File: config.mk
export PLATFORM = asap7
export DESIGN_NAME = mdr_sequencer
export DESIGN_NICKNAME = d
export VERILOG_FILES = /design/src/rtl/mdr_sequencer_pkg.sv /design/src/rtl/mdr_iter_cnt.sv /design/src/rtl/mdr_sequencer.sv
export SDC_FILE = /design/constraint.sdc
export NUM_CORES = 1
export LEC_CHECK = 0
export BUFFER_PORTS_ARGS = -buffer_cell BUFx2_ASAP7_75t_R
export CAP_MARGIN = 25
export CORE_MARGIN = 2.5
export CORE_UTILIZATION = 44
export CORNER = BC
export CTS_CLUSTER_DIAMETER = 20
export DETAILED_ROUTE_END_ITERATION = 16
export PLACE_DENSITY = 0.79
export SYNTH_ARGS = -nofsm -noshare
export SYNTH_HDL_FRONTEND = slang
export SYNTH_HIERARCHICAL = 1
export SYNTH_MINIMUM_KEEP_SIZE = 0
export SYNTH_SLANG_ARGS = --single-unit
export TNS_END_PERCENT = 10
File: constraint.sdc
# times in ps, capacitances in fF
create_clock -name clk -period 300 [get_ports clk]
set_clock_uncertainty 15 [all_clocks]
set_input_delay 75 -clock clk [delete_from_list [all_inputs] [get_ports clk]]
set_output_delay 75 -clock clk [all_outputs]
set_load 3 [all_outputs]
File: src/rtl/mdr_sequencer_pkg.sv
// pkg_system_mdr: shared MDR op codes, widths, sequencer states and iteration counts.
package pkg_system_mdr;
    localparam int DW  = 16;
    localparam int DW2 = DW / 2;
    typedef enum logic [1:0] {MULT = 2'b00, DIV = 2'b01, ROOT = 2'b10} op_t;
    typedef enum logic [2:0] {IDLE, INIT, RUN, DONE, ERR} st_mdr_seq_state;
    // ROOT resolves two result bits per iteration, so it needs half the passes.
    function automatic int n_iter(input logic [1:0] op, input int dw = DW);
        return (op == ROOT) ? dw / 2 : dw;
    endfunction
endpackage

File: src/rtl/mdr_iter_cnt.sv
// mdr_iter_cnt: loadable down-counter with zero flag for the MDR sequencer.
module mdr_iter_cnt #(
    parameter int CW = 4
) (
    input  logic          clk,
    input  logic          rst,
    input  logic          load,
    input  logic          dec,
    input  logic [CW-1:0] ld_val,
    output logic [CW-1:0] value,
    output logic          zero
);
    always_ff @(posedge clk or negedge rst)
        if (!rst) value <= '0;
        else if (load) value <= ld_val;
        else if (dec) value <= value - CW'(1);
    assign zero = (value == '0);
endmodule

File: src/rtl/mdr_sequencer.sv
// mdr_sequencer: start/init/enable/done control for the MDR datapath.
// Define MDR_DIV0_CHECK_EN to reject DIV with a zero divisor through ERR.
module mdr_sequencer
    import pkg_system_mdr::*;
#(
    parameter int DW = 16,
    parameter int CW = $clog2(DW)
) (
    input  logic          clk,
    input  logic          rst,
    input  logic          i_start,
    input  logic [1:0]    i_op,
    input  logic [DW-1:0] i_divisor,
    output logic          o_ready,
    output logic          o_busy,
    output logic          o_init,
    output logic          o_enable,
    output logic [1:0]    o_op,
    output logic [CW-1:0] o_iter,
    output logic          o_last,
    output logic          o_done,
    output logic          o_err
);
    st_mdr_seq_state state, nxt;
    logic [1:0] op_q;
    logic bad, load, dec, zero;
`ifdef MDR_DIV0_CHECK_EN
    assign bad = (i_op == 2'b11) || (i_op == DIV && i_divisor == '0);
`else
    logic unused_div;
    assign unused_div = ^i_divisor;
    assign bad = (i_op == 2'b11);
`endif
    assign load = (state == IDLE) && i_start && !bad;
    // Hold at zero after the last pass so o_iter rests at 0 rather than wrapping.
    assign dec = (state == RUN) && !zero;
    mdr_iter_cnt #(.CW(CW)) u_cnt (
        .clk(clk), .rst(rst), .load(load), .dec(dec),
        .ld_val(CW'(n_iter(i_op, DW) - 1)), .value(o_iter), .zero(zero)
    );
    always_ff @(posedge clk or negedge rst)
        if (!rst) begin
            state <= IDLE;
            op_q  <= MULT;
        end else begin
            state <= nxt;
            if (load) op_q <= i_op;
        end
    always_comb begin
        nxt = state;
        case (state)
            IDLE:      nxt = !i_start ? IDLE : bad ? ERR : INIT;
            INIT:      nxt = RUN;
            RUN:       nxt = zero ? DONE : RUN;
            default:   nxt = IDLE;
        endcase
    end
    assign o_ready  = (state == IDLE);
    assign o_busy   = (state != IDLE);
    assign o_init   = (state == INIT);
    assign o_enable = (state == RUN);
    assign o_last   = (state == RUN) && zero;
    assign o_done   = (state == DONE) || (state == ERR);
    assign o_err    = (state == ERR);
    assign o_op     = op_q;
endmodule

Yosys cells after proc, flatten, opt, wreduce, memory -nomap -nowiden
Index checks and enable logic that the tools add are counted.
{"block": "totals", "reg_bits": 9, "latch_bits": 0, "ram_bits": 0, "mem_bits_ro": 0, "in_bits": 21, "out_inout_bits": 13, "mem_count": 0}
{"block": "op_classes", "n_addsub": 2, "mul": 0, "div": 0, "n_lt_le_gt_ge": 0, "eq_ne": 6, "n_shift": 0, "mux": 7, "bitwise_logic": 0, "n_reduce_logical": 11}
{"op": "$mux W4", "count": 3}
{"op": "$pmux W3 S3", "count": 1}
{"op": "$sub A4 B1 Y4 const B", "count": 2}
{"op": "$eq A3 B2 Y1 const B", "count": 2}
{"op": "$mux W3", "count": 2}
{"op": "$eq A2 B2 Y1 const B", "count": 2}
{"op": "$logic_and A1 B1 Y1", "count": 4}
{"op": "$logic_not A4 Y1", "count": 1}
{"op": "$eq A3 B1 Y1 const B", "count": 1}
{"op": "$eq A3 B3 Y1 const B", "count": 1}
{"op": "$logic_not A3 Y1", "count": 1}
{"op": "$reduce_bool A3 Y1", "count": 1}
{"op": "$logic_not A1 Y1", "count": 2}
{"op": "$reduce_bool A2 Y1", "count": 1}
{"op": "$logic_or A1 B1 Y1", "count": 1}
{"op": "$mux W1", "count": 1}

Longest topological paths before layout
Gate-level depths: netlist (run 1).
{"block": "logic_depth", "word_depth": 5, "mapped_depth": 7, "depth_no_buf": 6}

Hierarchy
The synthesis (run 1) kept the hierarchy.
{"mod": "mdr_sequencer", "n_inst": 1, "cells_each": 35, "area_per_inst_um2": 4.112}
{"mod": "mdr_iter_cnt", "n_inst": 1, "cells_each": 26, "area_per_inst_um2": 3.660}

Least setup slack after synthesis (run 1)
No wires, ideal clock.
{"block": "synth_timing", "kind": "flip-flop to output port", "from": "register state[1]", "to": "output o_last", "arrival_ps": 117.5, "t_required_ps": 210.0, "slack_ps": 92.5, "path_stages_with_launch": 5, "n_path_buf": 1, "path_cell_list": "DFFASRHQNx1 INVx1 AND3x1 BUFx2 AND2x2"}
{"block": "synth_between", "elab_chain_cells": 2}
{"item": "start, declared", "line": "mdr_sequencer.sv:24", "rtl": "st_mdr_seq_state state, nxt;"}
{"item": "start signal, assigned", "line": "mdr_sequencer.sv:46", "rtl": "state <= nxt;"}
{"item": "$eq A3 B2 Y1"}
{"item": "net o_enable", "line": "mdr_sequencer.sv:17", "rtl": "output logic o_enable,"}
{"item": "$logic_and A1 B1 Y1", "line": "mdr_sequencer.sv:62", "rtl": "assign o_last = (state == RUN) && zero;"}
{"item": "end, declared", "line": "mdr_sequencer.sv:20", "rtl": "output logic o_last,"}
The timed path passes the listed nets, and every way through them passes these cells.

Final worst setup path (run 1)
{"block": "layout_timing", "from": "register state[1]", "to": "output o_last"}
{"block": "layout_between", "elab_chain_cells": 2}
{"item": "$eq A3 B2 Y1", "line": "mdr_sequencer.sv:62"}
{"item": "$logic_and A1 B1 Y1", "line": "mdr_sequencer.sv:62"}
No other way between the ends.

==> flow_summary.yaml, run 1 <==
setup_path:
  r2r-end: "u_cnt/value[2]"
  worstPathMaxFanout: 5
  worstPathRequired_ps: 210
  endpoint_kind: "primary output"
  cpPeakStageDelay_ps: 51
  critPathLaunchType: "flip-flop"
  cp_slowest_cell: "DFFASRHQNx1"
  critical_path_class: "reg2out"
  r2r_cells: 6
  crit_family: "flip-flops"
  worstPathCellList: "INVx1, AND3x1, AND2x2, BUFx2"
  r2r_slack_ps: 101
  arrival_ps: 156
  path_buf_inv: 2
  r2r_start: "state[1]"
logic_synthesis:
  synthDistinctLibCells: 18
  avgSynthCellArea_um2: 0.127
  synth_seq_area_share_pct: 43.9
  ys_seq_elements: 9
  syn-cell-area_um2: 7.77
  synthCells: 61
  ys_warn_count: 33
final_layout:
  post_route_cells_drive_above_1_share_pct: 37.8
  fillers: 104
  final_core_util_pct: 66.2
  diodes: 0
  area_delta_synth_final_pct: 34.0
  nNetsFinal: 112
placed_design:
  gp_congestion: 0.456
  dp_hpwl_um: 133
  portBuffers: 17
sta:
  finalHoldViolations: 0
  slew_headroom_pct: 88.0
  finalSetupViolations: 0
  fin_crit_ps: 246
  worst_slew_pin_slew_ps: 38.2
  period_share_pct: 82.1
  tns_ps: 0
  finalMaxSlewViolations: 0
  rsz0062_at_grt: "no"
  timing.fmax_mhz: 4060
cts:
  cts_tree: "built"
  numCtsBuffers: 3
  clock_path_buffers: 2
  cts-root-buf: "BUFx2"
  insertion_delay_ps: 28
  h-tree-depth: 1
  cts.sinks: 9
  hold_buffers: 0
  post_cts_resized: 0
  cts_setup_buffers: 0
  clk_pin_slew_ps: 13
route:
  vias: 565
  drtIter0Drc: 16
  wl_um: 158
  wl_m4_um: 18
  dr.pass1.iters: 2
  drt-m2-wl_um: 55
  drt-wirelength-per-cell_um: 1.34
  dr_wl_m3_um: 72
  route.detailed.drc: 0
  ant_nets: 0
  via_per_inst: 4.79
global_route:
  grt_max_degree: 10
  grt_overflow: 0
  grt_pass1_vias: 556
  grt_util_all_layers_pct: 2.42
  grt_pass1_wl_um: 255
min_path:
  min_path_type: "in2async"
power_and_ir_drop:
  power.density_nw_per_um2: 30800
  irDropWorstVdd_mv: 6.36
  total_leakage_power_nw: 5.02
  total_power_mw: 0.320
floorplan:
  die_w_um: 9.20
  die_h_um: 9.20
  core_area_um2: 15.7
  dieArea_um2: 84.7
  start_util_pct: 49.4
  fp-row-count: 14
  pin_count: 34
outcome:
  status: "complete, no violations"
flow_run:
  max_cap_violations: 0
## layer usage
layer / up-vias / part of all wire, % / track usage (%)
M6: 0 / 0 / 0
M3: 31 / 46 / 4.42
M5: 0 / 7.6 / 1.61
M7: - / 0 / 0
M1: 229 / - / -
M4: 13 / 11 / 1.74
M2: 292 / 35 / 4.20
## cell usage after synthesis (all sizes together)
cell type	n	area (um2)
AND2	3	0.262
AND3	7	0.612
AND4	3	0.335
AO21	4	0.365
BUF	2	0.146
DFFASRHQN	9	3.41
INV	14	0.612
NAND2	4	0.350
NOR2	1	0.0875
OA21	3	0.306
OAI21	3	0.350
OR2	2	0.175
TIEHI	2	0.0875
XNOR2	3	0.510
XOR2	1	0.160
## worst register-to-register path, stage by stage, from the launching register on
cell	delay (ps)
DFFASRHQNx1	51
INVx1	14
AND3x1	27
AND2x2	23
AND3x1	20
XNOR2x2	26
OAI21x1	9
## through the flow
stage | worst slack, ps | cells | hold slack, ps | instance area [um2]
2_1_floorplan | 92.5 | 71 | 43.1 | 8.21
3_3_place_gp | 87.9 | 114 | 41.2 | 10.1
3_5_place_dp | 85.6 | 114 | 41.8 | 10.1
4_1_cts | 53.0 | 118 | 28.7 | 10.4
5_1_grt | 46.6 | 118 | 27.6 | 10.4
6_report | 53.7 | 118 | 28.5 | 10.4
## logic make-up after synthesis
logic type / Yosys count / share of synthesized area (%)
xor+xnor: 4 / 8.63
buf+inv: 16 / 9.76
other cells: 2 / 1.13
compound gates: 10 / 13.1
flops: 9 / 43.9
simple gates: 20 / 23.5
## cell usage in the layout, fill, tap and decap left out, drive strengths merged
cell type,count
OA21,3
AND2,3
XOR2,1
TIEHI,12
AND3,7
BUF,21
NAND2,4
XNOR2,3
AND4,3
OR2,2
INV,14
OAI21,3
NOR2,1
AO21,4
DFFASRHQN,9
## state kept, by name, indices dropped and copies added, names as in the netlist
name	cells
state	3
o_op	2
u_cnt/value	4
## worst max-delay path by stage
stage                        start     end  depth (start not counted)
final                     state[1]  o_last                          4
after global routing      state[1]  o_last                          4
after CTS                 state[1]  o_last                          4
after detailed placement  state[1]  o_last                          4
after global placement    state[1]  o_last                          4
after floorplan           state[1]  o_last                          4
## power by group
part / switching (mW) / internal (mW)
Combinational: 0.0972 / 0.0957
Sequential: 0.0194 / 0.0746
Clock: 0.0159 / 0.0176
## cell type report
type | count | area, um2 | share of cell area [%]
clock buffers | 4 | 0.292 | 2.80
inverters | 14 | 0.612 | 5.88
multi-input cells | 34 | 3.51 | 33.8
flip-flops and latches | 9 | 3.41 | 32.8
well taps | 28 | 0.816 | 7.84
tie cells | 12 | 0.525 | 5.04
repair buffers | 17 | 1.24 | 11.9
(Power assumes the default switching activity.)
==> run 2, diff against run 1 <==
- CORE_UTILIZATION: 44 -> 40
- PLACE_DENSITY: 0.79 -> 0.75
- clock period: 300 -> 200 ps (I/O delays scaled with it)
==> run 2 against run 1 <==
Against the previous run:
- the run now ends with negative setup slack unresolved
- sequential cell count unchanged
- sequential share of layout area down 2.5 points
- hold slack worse by 26 ps
- routed wire length fell by 0.63%
- cell area rose by 8.1%
- critical path depth unchanged
- global-route usage decreased by 0.079 points
- worst setup slack worse by 59 ps
- first-iteration DRC count is 56% higher
- combinational power increased by 76%
- total power increased by 62%
- final cell count is 5.9% higher
==> flow_summary.yaml, run 2 (synthesis gave the netlist of run 1 again) <==
power_and_ir_drop:
  total_leakage_power_nw: 5.96
  total_power_mw: 0.520
  internal_power_mw: 0.314
  power_frac_clock_pct: 9.6
  switchingPower_mw: 0.207
  seqPwrFrac_pct: 25.3
  switching_share_pct: 39.7
  power_frac_comb_pct: 65.1
  power.density_nw_per_um2: 46200
  irDropWorstVdd_mv: 9.47
route:
  dr.pass1.iters: 2
  drt-wirelength-per-cell_um: 1.26
  wl_um: 157
  via_per_inst: 4.70
  ant_nets: 0
  route.detailed.drc: 0
  drtIter0Drc: 25
  vias: 587
cts:
  cts.sinks: 9
  clk_pin_slew_ps: 13
  insertion_delay_ps: 28
  numCtsBuffers: 3
  clock_path_buffers: 2
  cts-root-buf: "BUFx2"
  cts_tree: "built"
  h-tree-depth: 1
sta:
  finalMaxSlewViolations: 0
  rsz0062_at_grt: "yes"
  fin_crit_ps: 205
  worst_slew_pin_slew_ps: 36.1
  timing.fmax_mhz: 4880
  slew_headroom_pct: 88.7
  finalSetupViolations: 4
  period_share_pct: 102
  finalHoldViolations: 0
  setup_slack_ps: -4.96
setup_path:
  r2r_start: "state[2]"
  worstPathRequired_ps: 135
  r2r_slack_ps: 16
  startpoint: "state[2]"
  r2r-end: "u_cnt/value[0]"
  worstPathMaxFanout: 5
  endpoint_kind: "primary output"
  critical_path_class: "reg2out"
  r2r_cells: 5
  critPathLaunchType: "flip-flop"
  arrival_ps: 140
  cp-endpoint: "o_done"
placed_design:
  portBuffers: 17
  post-place-ws_ps: 13.1
  gp_congestion: 0.451
  dp_hpwl_um: 133
floorplan:
  fp-row-count: 15
  die_h_um: 9.41
  core_area_um2: 17.5
  start_util_pct: 44.4
  pin_count: 34
  die_w_um: 9.41
  dieArea_um2: 88.5
outcome:
  status: "finished with violations"
  violations: "negative setup slack"
final_layout:
  largest_reg_flops: 4
  final_common_cell: "BUFx2"
  diodes: 0
  regMostFlops: "u_cnt/value"
  nNetsFinal: 117
  layout_common_cells: "17 x BUFx2, 14 x INVx1, 12 x TIEHIx1"
  post_route_cells_drive_above_1_share_pct: 42.1
  area_delta_synth_final_pct: 44.8
  final_core_util_pct: 64.3
global_route:
  grt_util_all_layers_pct: 2.34
  grt_max_degree: 10
  grt_pass1_wl_um: 259
  grt_overflow: 0
  grt_pass1_vias: 593
min_path:
  min_path_type: "in2async"
flow_run:
  max_cap_violations: 0
-- run 2: cell type report --
class	count	area [um2]
clock buffers	4	0.292
fillers	113	6.24
inverters	14	0.612
repair buffers	22	1.85
flip-flops and latches	9	3.41
tie cells	12	0.525
well taps	30	0.875
multi-input cells	34	3.69
-- run 2: how the worst min path moves through the flow --
| stage | slack [ps] | endpoint | cells past startpoint | start |
|---|---|---|---|---|
| after detailed placement | 40 | o_op[0] | 1 | rst |
| after global placement | 40 | o_op[0] | 1 | rst |
| final | 3 | o_op[0] | 1 | rst |
| after floorplan | 18 | o_op[0] | 0 | rst |
| after CTS | 3 | o_op[0] | 1 | rst |
| after global routing | 3 | state[0] | 1 | rst |
-- run 2: repair_timing --
item	CTS	global route
endpoints found under the setup margin	2	7
hold buffers	0	0
pin swaps	4	4
setup buffers	3	0
gates resized for setup	8	1
-- run 2: metrics by stage --
| step | TNS [ps] | hold WS [ps] | area, um2 | cells |
|---|---|---|---|---|
| floorplan | 0 | 18.1 | 8.22 | 71 |
| global placement | 0 | 40.0 | 10.4 | 118 |
| global route | -39.3 | 3.29 | 11.3 | 125 |
| detailed placement | 0 | 40.0 | 10.4 | 118 |
| finish | -13.8 | 2.93 | 11.3 | 125 |
| CTS | -17.5 | 3.41 | 11.2 | 125 |
-- run 2: critical path, stage by stage, from the launching register on --
cell and delay [ps]:
DFFASRHQNx1 53, INVx1 10, AND3x1 20, OR2x2 16
BUFx6f 12
-- run 2: power by group through the flow --
stage / sequential [mW] / combinational [mW] / clock, mW
floorplan: 0.139 / 0.233 / 0
global placement: 0.134 / 0.309 / 0
detailed placement: 0.135 / 0.311 / 0
CTS: 0.132 / 0.342 / 0.0509
global route: 0.134 / 0.355 / 0.0541
finish: 0.131 / 0.339 / 0.0502
-- run 2: metal layers --
metal  up-vias  global-route usage, %  share of wire [%]  routed length [um]
M5           0                   1.12                6.4                  10
M1         240                      -                  -                   -
M2         306                   4.16                 33                  52
M7           -                      0                  0                   0
M6           0                      0                  0                   0
M4          13                   1.66                 11                  18
M3          28                   4.54                 48                  75
